## src/rtl/mem_lsu_pkg.sv

```systemverilog
// Shared encodings for the MEM-stage load/store unit: func3 codes, bus width codes, FSM states.
package mem_lsu_pkg;

  localparam logic [2:0] F3_B  = 3'b000;
  localparam logic [2:0] F3_H  = 3'b001;
  localparam logic [2:0] F3_W  = 3'b010;
  localparam logic [2:0] F3_BU = 3'b100;
  localparam logic [2:0] F3_HU = 3'b101;

  localparam logic [2:0] WIDTH_B = 3'b001;
  localparam logic [2:0] WIDTH_H = 3'b010;
  localparam logic [2:0] WIDTH_W = 3'b100;

  typedef enum logic [2:0] {
    S_IDLE    = 3'd0,
    S_ST_REQ  = 3'd1,
    S_ST_WAIT = 3'd2,
    S_LD_REQ  = 3'd3,
    S_LD_WAIT = 3'd4,
    S_LD_DONE = 3'd5
  } lsu_state_e;

  // Loads and stores share the low two func3 bits for their access size.
  function automatic logic [2:0] width_of(input logic [2:0] f3);
    case (f3[1:0])
      2'b00:   width_of = WIDTH_B;
      2'b01:   width_of = WIDTH_H;
      default: width_of = WIDTH_W;
    endcase
  endfunction

endpackage

```

## src/rtl/mem_lsu_sb.sv

```systemverilog
// Store buffer FIFO for mem_lsu; with MEM_LSU_FWD_EN defined it also offers a
// word-granular match port used for store-to-load forwarding.
module mem_lsu_sb
  import mem_lsu_pkg::*;
#(
  parameter int XLEN   = 32,
  parameter int ADDR_W = 32,
  parameter int DEPTH  = 4
) (
  input  logic                       clk,
  input  logic                       rst,
  input  logic                       push_i,
  input  logic                       pop_i,
  input  logic [ADDR_W-1:0]          push_addr_i,
  input  logic [XLEN-1:0]            push_data_i,
  input  logic [2:0]                 push_width_i,
  output logic [ADDR_W-1:0]          head_addr_o,
  output logic [XLEN-1:0]            head_data_o,
  output logic [2:0]                 head_width_o,
  output logic                       full_o,
  output logic [$clog2(DEPTH):0]     count_o
`ifdef MEM_LSU_FWD_EN
  ,
  input  logic [ADDR_W-1:0]          match_addr_i,
  input  logic [2:0]                 match_width_i,
  output logic                       match_hit_o,
  output logic [XLEN-1:0]            match_data_o
`endif
);

  localparam int PTR_W = $clog2(DEPTH);
  localparam int CNT_W = PTR_W + 1;

  logic [ADDR_W-1:0] addr_q  [DEPTH];
  logic [ADDR_W-1:0] addr_d  [DEPTH];
  logic [XLEN-1:0]   data_q  [DEPTH];
  logic [XLEN-1:0]   data_d  [DEPTH];
  logic [2:0]        width_q [DEPTH];
  logic [2:0]        width_d [DEPTH];
  logic [PTR_W-1:0]  rd_ptr_q, rd_ptr_d, wr_ptr_q, wr_ptr_d;
  logic [CNT_W-1:0]  count_q, count_d;

  always_comb begin
    addr_d   = addr_q;
    data_d   = data_q;
    width_d  = width_q;
    rd_ptr_d = rd_ptr_q;
    wr_ptr_d = wr_ptr_q;
    count_d  = count_q;
    if (push_i) begin
      addr_d[wr_ptr_q]  = push_addr_i;
      data_d[wr_ptr_q]  = push_data_i;
      width_d[wr_ptr_q] = push_width_i;
      wr_ptr_d          = wr_ptr_q + PTR_W'(1);
    end
    if (pop_i) rd_ptr_d = rd_ptr_q + PTR_W'(1);
    case ({push_i, pop_i})
      2'b10:   count_d = count_q + CNT_W'(1);
      2'b01:   count_d = count_q - CNT_W'(1);
      default: count_d = count_q;
    endcase
  end

  always_ff @(posedge clk or negedge rst) begin
    if (!rst) begin
      for (int i = 0; i < DEPTH; i++) begin
        addr_q[i]  <= '0;
        data_q[i]  <= '0;
        width_q[i] <= '0;
      end
      rd_ptr_q <= '0;
      wr_ptr_q <= '0;
      count_q  <= '0;
    end else begin
      addr_q   <= addr_d;
      data_q   <= data_d;
      width_q  <= width_d;
      rd_ptr_q <= rd_ptr_d;
      wr_ptr_q <= wr_ptr_d;
      count_q  <= count_d;
    end
  end

  assign head_addr_o  = addr_q[rd_ptr_q];
  assign head_data_o  = data_q[rd_ptr_q];
  assign head_width_o = width_q[rd_ptr_q];
  assign full_o       = (count_q == CNT_W'(DEPTH));
  assign count_o      = count_q;

`ifdef MEM_LSU_FWD_EN
  localparam int BYTE_SH = $clog2(XLEN / 8);

  // Walk oldest to youngest so the youngest entry touching the word decides;
  // a younger partial overlap therefore masks an older exact match.
  always_comb begin
    logic [PTR_W-1:0] idx;
    idx          = '0;
    match_hit_o  = 1'b0;
    match_data_o = '0;
    for (int i = 0; i < DEPTH; i++) begin
      idx = rd_ptr_q + PTR_W'(i);
      if ((CNT_W'(i) < count_q) &&
          (addr_q[idx][ADDR_W-1:BYTE_SH] == match_addr_i[ADDR_W-1:BYTE_SH])) begin
        match_hit_o  = (addr_q[idx] == match_addr_i) && (width_q[idx] == match_width_i);
        match_data_o = data_q[idx];
      end
    end
  end
`endif

endmodule

```

## src/rtl/mem_lsu.sv

```systemverilog
// MEM-stage load/store unit: posted stores through mem_lsu_sb, loads ordered behind them.
// Optional store-to-load forwarding is enabled by defining MEM_LSU_FWD_EN.
module mem_lsu
  import mem_lsu_pkg::*;
#(
  parameter int XLEN     = 32,
  parameter int ADDR_W   = 32,
  parameter int SB_DEPTH = 4
) (
  input  logic              clk,
  input  logic              rst,
  input  logic              req_valid_i,
  input  logic              is_load_i,
  input  logic              is_store_i,
  input  logic [2:0]        func3_i,
  input  logic [ADDR_W-1:0] addr_i,
  input  logic [XLEN-1:0]   store_data_i,
  input  logic [4:0]        wd_i,
  input  logic              wreg_i,
  input  logic [XLEN-1:0]   wdata_i,
  input  logic              mc_mem_busy_i,
  input  logic              mc_mem_done_i,
  input  logic [XLEN-1:0]   mc_mem_data_i,
  output logic              mc_mem_enable_o,
  output logic              mc_mem_wr_o,
  output logic [ADDR_W-1:0] mc_mem_addr_o,
  output logic [2:0]        mc_mem_width_o,
  output logic [XLEN-1:0]   mc_mem_data_o,
  output logic [4:0]        wd_o,
  output logic              wreg_o,
  output logic [XLEN-1:0]   wdata_o,
  output logic              stall_req_o,
  output logic              sb_empty_o,
  output logic [2:0]        dbg_state_o
);

  localparam int CNT_W = $clog2(SB_DEPTH) + 1;

  lsu_state_e        state_q, state_d;
  logic [XLEN-1:0]   result_q, result_d;

  logic              is_ld, is_st, sb_push, sb_pop, sb_full;
  logic [CNT_W-1:0]  sb_count;
  logic [ADDR_W-1:0] head_addr;
  logic [XLEN-1:0]   head_data, st_data;
  logic [2:0]        head_width, op_width;

  function automatic logic [XLEN-1:0] extend(input logic [XLEN-1:0] raw, input logic [2:0] f3);
    case (f3)
      F3_B:    extend = {{(XLEN-8){raw[7]}}, raw[7:0]};
      F3_H:    extend = {{(XLEN-16){raw[15]}}, raw[15:0]};
      F3_W:    extend = raw;
      F3_BU:   extend = {{(XLEN-8){1'b0}}, raw[7:0]};
      F3_HU:   extend = {{(XLEN-16){1'b0}}, raw[15:0]};
      default: extend = '0;
    endcase
  endfunction

  assign is_ld    = req_valid_i & is_load_i;
  assign is_st    = req_valid_i & is_store_i;
  assign op_width = width_of(func3_i);

  always_comb begin
    case (op_width)
      WIDTH_B: st_data = {{(XLEN-8){1'b0}}, store_data_i[7:0]};
      WIDTH_H: st_data = {{(XLEN-16){1'b0}}, store_data_i[15:0]};
      default: st_data = store_data_i;
    endcase
  end

  // A pop in the same cycle frees the slot a full-buffer push needs.
  assign sb_pop     = (state_q == S_ST_WAIT) & mc_mem_done_i;
  assign sb_push    = is_st & (~sb_full | sb_pop);
  assign sb_empty_o = (sb_count == '0);

`ifdef MEM_LSU_FWD_EN
  logic            fwd_hit;
  logic [XLEN-1:0] fwd_data;
`endif

  mem_lsu_sb #(
    .XLEN   (XLEN),
    .ADDR_W (ADDR_W),
    .DEPTH  (SB_DEPTH)
  ) u_sb (
    .clk          (clk),
    .rst          (rst),
    .push_i       (sb_push),
    .pop_i        (sb_pop),
    .push_addr_i  (addr_i),
    .push_data_i  (st_data),
    .push_width_i (op_width),
    .head_addr_o  (head_addr),
    .head_data_o  (head_data),
    .head_width_o (head_width),
    .full_o       (sb_full),
    .count_o      (sb_count)
`ifdef MEM_LSU_FWD_EN
    ,
    .match_addr_i  (addr_i),
    .match_width_i (op_width),
    .match_hit_o   (fwd_hit),
    .match_data_o  (fwd_data)
`endif
  );

  always_comb begin
    state_d         = state_q;
    result_d        = result_q;
    mc_mem_enable_o = 1'b0;
    mc_mem_wr_o     = 1'b0;
    mc_mem_addr_o   = '0;
    mc_mem_width_o  = '0;
    mc_mem_data_o   = '0;
    case (state_q)
      S_IDLE: begin
`ifdef MEM_LSU_FWD_EN
        if (is_ld && fwd_hit) begin
          result_d = extend(fwd_data, func3_i);
          state_d  = S_LD_DONE;
        end else
`endif
        // Older stores always drain first, which also orders loads behind them.
        if (!sb_empty_o) state_d = S_ST_REQ;
        else if (is_ld)  state_d = S_LD_REQ;
      end
      S_ST_REQ: begin
        if (!mc_mem_busy_i) begin
          mc_mem_enable_o = 1'b1;
          mc_mem_wr_o     = 1'b1;
          mc_mem_addr_o   = head_addr;
          mc_mem_width_o  = head_width;
          mc_mem_data_o   = head_data;
          state_d         = S_ST_WAIT;
        end
      end
      S_ST_WAIT: begin
        if (mc_mem_done_i) state_d = S_IDLE;
      end
      S_LD_REQ: begin
        if (!mc_mem_busy_i) begin
          mc_mem_enable_o = 1'b1;
          mc_mem_addr_o   = addr_i;
          mc_mem_width_o  = op_width;
          state_d         = S_LD_WAIT;
        end
      end
      S_LD_WAIT: begin
        if (mc_mem_done_i) begin
          result_d = extend(mc_mem_data_i, func3_i);
          state_d  = S_LD_DONE;
        end
      end
      S_LD_DONE: state_d = S_IDLE;
      default:   state_d = S_IDLE;
    endcase
  end

  always_ff @(posedge clk or negedge rst) begin
    if (!rst) begin
      state_q  <= S_IDLE;
      result_q <= '0;
    end else begin
      state_q  <= state_d;
      result_q <= result_d;
    end
  end

  always_comb begin
    wd_o        = '0;
    wreg_o      = 1'b0;
    wdata_o     = '0;
    stall_req_o = 1'b0;
    if (is_ld) begin
      wd_o        = wd_i;
      stall_req_o = (state_q != S_LD_DONE);
      if (state_q == S_LD_DONE) begin
        wreg_o  = wreg_i;
        wdata_o = result_q;
      end
    end else if (is_st) begin
      wd_o        = wd_i;
      stall_req_o = sb_full & ~sb_pop;
    end else if (req_valid_i) begin
      wd_o    = wd_i;
      wreg_o  = wreg_i;
      wdata_o = wdata_i;
    end
  end

  assign dbg_state_o = state_q;

endmodule
```

## config.mk

```make
export PLATFORM = ihp-sg13g2
export DESIGN_NAME = mem_lsu
export DESIGN_NICKNAME = d
export VERILOG_FILES = /design/src/rtl/mem_lsu_pkg.sv /design/src/rtl/mem_lsu_sb.sv /design/src/rtl/mem_lsu.sv
export SDC_FILE = /design/constraint.sdc
export NUM_CORES = 1
export LEC_CHECK = 0
export ABC_CLOCK_PERIOD_IN_PS = 1600
export BUFFER_PORTS_ARGS = -buffer_cell sg13g2_buf_2
export CORE_UTILIZATION = 25
export CTS_CLUSTER_DIAMETER = 80
export CTS_CLUSTER_SIZE = 4
export DETAILED_ROUTE_END_ITERATION = 10
export PLACE_DENSITY_LB_ADDON = 0.1
export SLEW_MARGIN = 40
export SYNTH_ARGS = -nofsm -noshare
export SYNTH_HDL_FRONTEND = slang
export SYNTH_SLANG_ARGS = --single-unit
```

## constraint.sdc

```tcl
create_clock -name clk -period 1.6 [get_ports clk]
set_clock_uncertainty 0.15 [all_clocks]
set_input_delay 0.24 -clock clk [delete_from_list [all_inputs] [get_ports clk]]
set_output_delay 0.24 -clock clk [all_outputs]
set_load 0.01 [all_outputs]
```

==> results.cfg <==
[layout]
nNetsFinal = 1873
final_cell_area_sq_um = 38300
final_cells = 1730
area_growth_pct = 37.5
n_antenna_cell = 0
ff_latch_area_sq_um = 15200
nFillCells = 6778
drive_above_1_share = 0.329
multi_input_area_sq_um = 10700

[clock_tree]
cts_root_buf = buf_16
cts_max_level = 4
clk_pin_slew_ps = 20
cts_made_buffers = 95
clk_latency_ps = 320
clkSinkCount = 310
cts_tree = done
clock_path_buffers = 3

[sta]
setup_viol = 38
maxSlewViolCount = 0
period_minus_slack_ps = 1630
layout_setup_ws_ps = -35.0
setup_tns_ps = -373
tightest_slew_ps = 295
period_share = 1.02
drv_fanout = 1
rsz0062_at_grt = true
maxSlewHeadroom = 0.882
hold_viol = 0
fmax_ghz = 0.612

[placed_design]
io_buffers = 255
post_dp_cell_area_sq_um = 30800
dp_hpwl_mm = 48.7
dp_cells = 1512
routabilityCongestion = 0.530

[synthesis]
synth_comb_area_leader = multiplexers
netlist_instances = 1144
synth.cell_area_sq_um = 27900
synth_xor_area_frac = 0.00365
synth_top_area_share = 0.545
yosysSeqAreaShare = 0.545
synth_nets = 1288
synthSimpleGateAreaFrac = 0.0626
yosysWarnings = 1
synth_compound_area_frac = 0.0430
synth_top_area_cell = dfrbpq_1
synth.area.top_cells = dfrbpq_1, mux2_1, mux4_1, nand2_1, buf_16
synth_area_per_cell_sq_um = 24.4
yosysUniqueCellTypes = 32
muxShareOfSynthArea = 0.268
ys_seq_elements = 310

[global_route]
antenna_found_initial = 0
grt_max_degree = 17
grt_usage = 0.0629
grt-ovfl-total = 0
grt_pass1_vias = 12163
grt_pass1_wl_mm = 96.3

[routing]
wirelength_mm = 65.6
vias_per_cell = 6.07
wl_per_cell_microns = 37.9
ant_nets = 0
vias = 10497
drc = 0
first_pass_iters = 4
drt_iter0_drc = 325

[die]
design.die.area_sq_um = 136000
tapcell.inserted = 0
start_util = 0.254
core_area_sq_um = 110000
io_pins = 256
dieWidth_microns = 369
rows = 87
die_h_microns = 369

[critical_path]
worstPathMaxFanout = 8
path_cells = buf_8, buf_4, mux4_1, and2_1, buf_2
slowest_stage = mux4_1
rr_endpoint = result_q[5]$_DFFE_PN0P_
crit_required_ps = 1210
worst-r2r-cell-count = 10
arrival_ps = 1240
crit_path_end_kind = output pin
cpPeakStageDelay_ps = 260
rrSetupSlack_ps = 70
critical_path.startpoint_type = flip-flop
r2r_start = dbg_state_o[0]$_DFFE_PN0P_
critPathKind = flip-flop to output pin

[power_and_ir_drop]
p_leak_nw = 4830
p_per_area_nw_per_um2 = 1020
ir_worst_vdd_mv = 8.05
power.total_w = 0.0390

[worst_hold_path]
hold_path_class = primary input to flip-flop
worstHoldPathCells = 3
worstHoldEndpoint = u_sb.count_o[0]$_DFFE_PN0P_
hold_start = is_store_i

[run]
maxCapViolations = 0

[status]
outcome = complete, but fails checks
violations = fanout limit, setup timing
[layout by cell type, fill, tap and decap left out, types with 2 or more instances in the layout]
| cell | count |
|---|---|
| nand3_1 | 3 |
| dlygate4sd3_1 | 88 |
| nand2_1 | 95 |
| mux4_1 | 67 |
| nand4_1 | 5 |
| dfrbpq_2 | 6 |
| nor2b_2 | 2 |
| and2_1 | 53 |
| buf_1 | 88 |
| inv_8 | 2 |
| nor2b_1 | 12 |
| xnor2_1 | 7 |
| nor3_1 | 6 |
| buf_8 | 66 |
| mux2_1 | 271 |
| inv_1 | 63 |
| inv_2 | 3 |
| buf_2 | 294 |
| nor2_2 | 4 |
| o21ai_1 | 16 |
| nand2_2 | 22 |
| a21oi_1 | 18 |
| a22oi_1 | 58 |
| dfrbpq_1 | 304 |
| buf_4 | 25 |
| a21oi_2 | 24 |
| buf_16 | 117 |
[stage by stage]
stage | setup slack (ps) | utilization | hold WS [ps]
global route | -160 | 0.350 | 5.80
finish | -35.0 | 0.350 | 38.3
floorplan | 262 | - | 113
detailed placement | -54.3 | 0.281 | 134
CTS | -136 | 0.342 | 0.771
global placement | 2.34 | 0.281 | 135
[synthesized netlist by cell type]
master	n
buf_4	7
nor4_1	2
nor2_1	1
dfrbpq_1	310
a221oi_1	1
buf_16	17
mux2_1	271
buf_8	22
inv_8	1
inv_1	65
and4_1	1
nand3_1	3
a21oi_1	39
inv_4	1
xnor2_1	7
nand2_2	2
nor2_2	4
nand2b_1	2
and2_1	54
a21oi_2	3
nand4_1	5
a22oi_1	58
nor3_2	1
nor2b_1	14
buf_2	23
nand2_1	115
a21o_1	1
o21ai_1	16
nor3_1	6
buf_1	24
and3_1	1
mux4_1	67
[per-layer routing]
| metal | GRT usage | wire length [microns] | vias up | share of wire |
|---|---|---|---|---|
| Metal3 | 0.110 | 31200 | 25 | 0.48 |
| Metal1 | - | - | 5586 | - |
| Metal2 | 0.145 | 34300 | 4886 | 0.52 |
| Metal4 | 0 | 122 | 0 | 0.0019 |
| Metal5 | 0 | 0 | - | 0 |
[sequential cells by signal, indices dropped and copies added (netlist names)]
signal         count
dbg_state_o        3
u_sb.addr_q      128
u_sb.data_q      128
u_sb.wr_ptr_q      2
u_sb.count_o       3
result_q          32
u_sb.width_q      12
u_sb.rd_ptr_q      2
[cell families (layout without fill, tap and decap cells)]
logic type,count (synthesis),count (layout)
mux,338,338
flops,310,310
simple gates,211,211
buf+inv,160,746
compound gates,118,118
xor+xnor,7,7
[worst max-delay path by stage]
stage	slack, ps	to	cells past startpoint	from
after global routing	-160	wdata_o[29]	8	dbg_state_o[0]$_DFFE_PN0P_
final	-30	mc_mem_data_o[10]	5	u_sb.rd_ptr_q[0]$_DFFE_PN0P_
after global placement	2	u_sb.addr_q[65]$_DFFE_PN0P_	7	mc_mem_done_i
after floorplan	260	u_sb.width_q[6]$_DFFE_PN0P_	9	dbg_state_o[2]$_DFFE_PN0P_
after detailed placement	-50	mc_mem_width_o[2]	7	dbg_state_o[0]$_DFFE_PN0P_
after CTS	-140	mc_mem_data_o[21]	7	dbg_state_o[0]$_DFFE_PN0P_
[layout make-up]
| cell class | instances | area share |
|---|---|---|
| repair buffers | 581 | 0.198 |
| clock buffers | 97 | 0.115 |
| flip-flops and latches | 310 | 0.397 |
| multi-input cells | 674 | 0.280 |
| clock inverters | 1 | 0.000190 |
| inverters | 67 | 0.0103 |
[report_power, final]
group | internal, W | total (W) | switching [W]
Combinational | 0.00651 | 0.0102 | 0.00365
Clock | 0.00877 | 0.0120 | 0.00322
Sequential | 0.0155 | 0.0168 | 0.00129
[critical path: cells and delay by family, from the launching register on]
kind / cells / cell delay [ps]
buf+inv: 3 / 330
mux: 1 / 260
flops: 1 / 240
simple gates: 1 / 90
[repair_timing]
| action | 4_1_cts | 5_1_grt |
|---|---|---|
| hold buffers | 85 | 3 |
| endpoints found under the setup margin | 104 | 113 |
| setup buffers | 15 | 20 |
| endpoints found under the hold margin | 221 | 8 |
| pin swaps | 41 | 40 |
| gates resized for setup | 109 | 72 |
No activity file was read; power rests on OpenSTA's default activity.
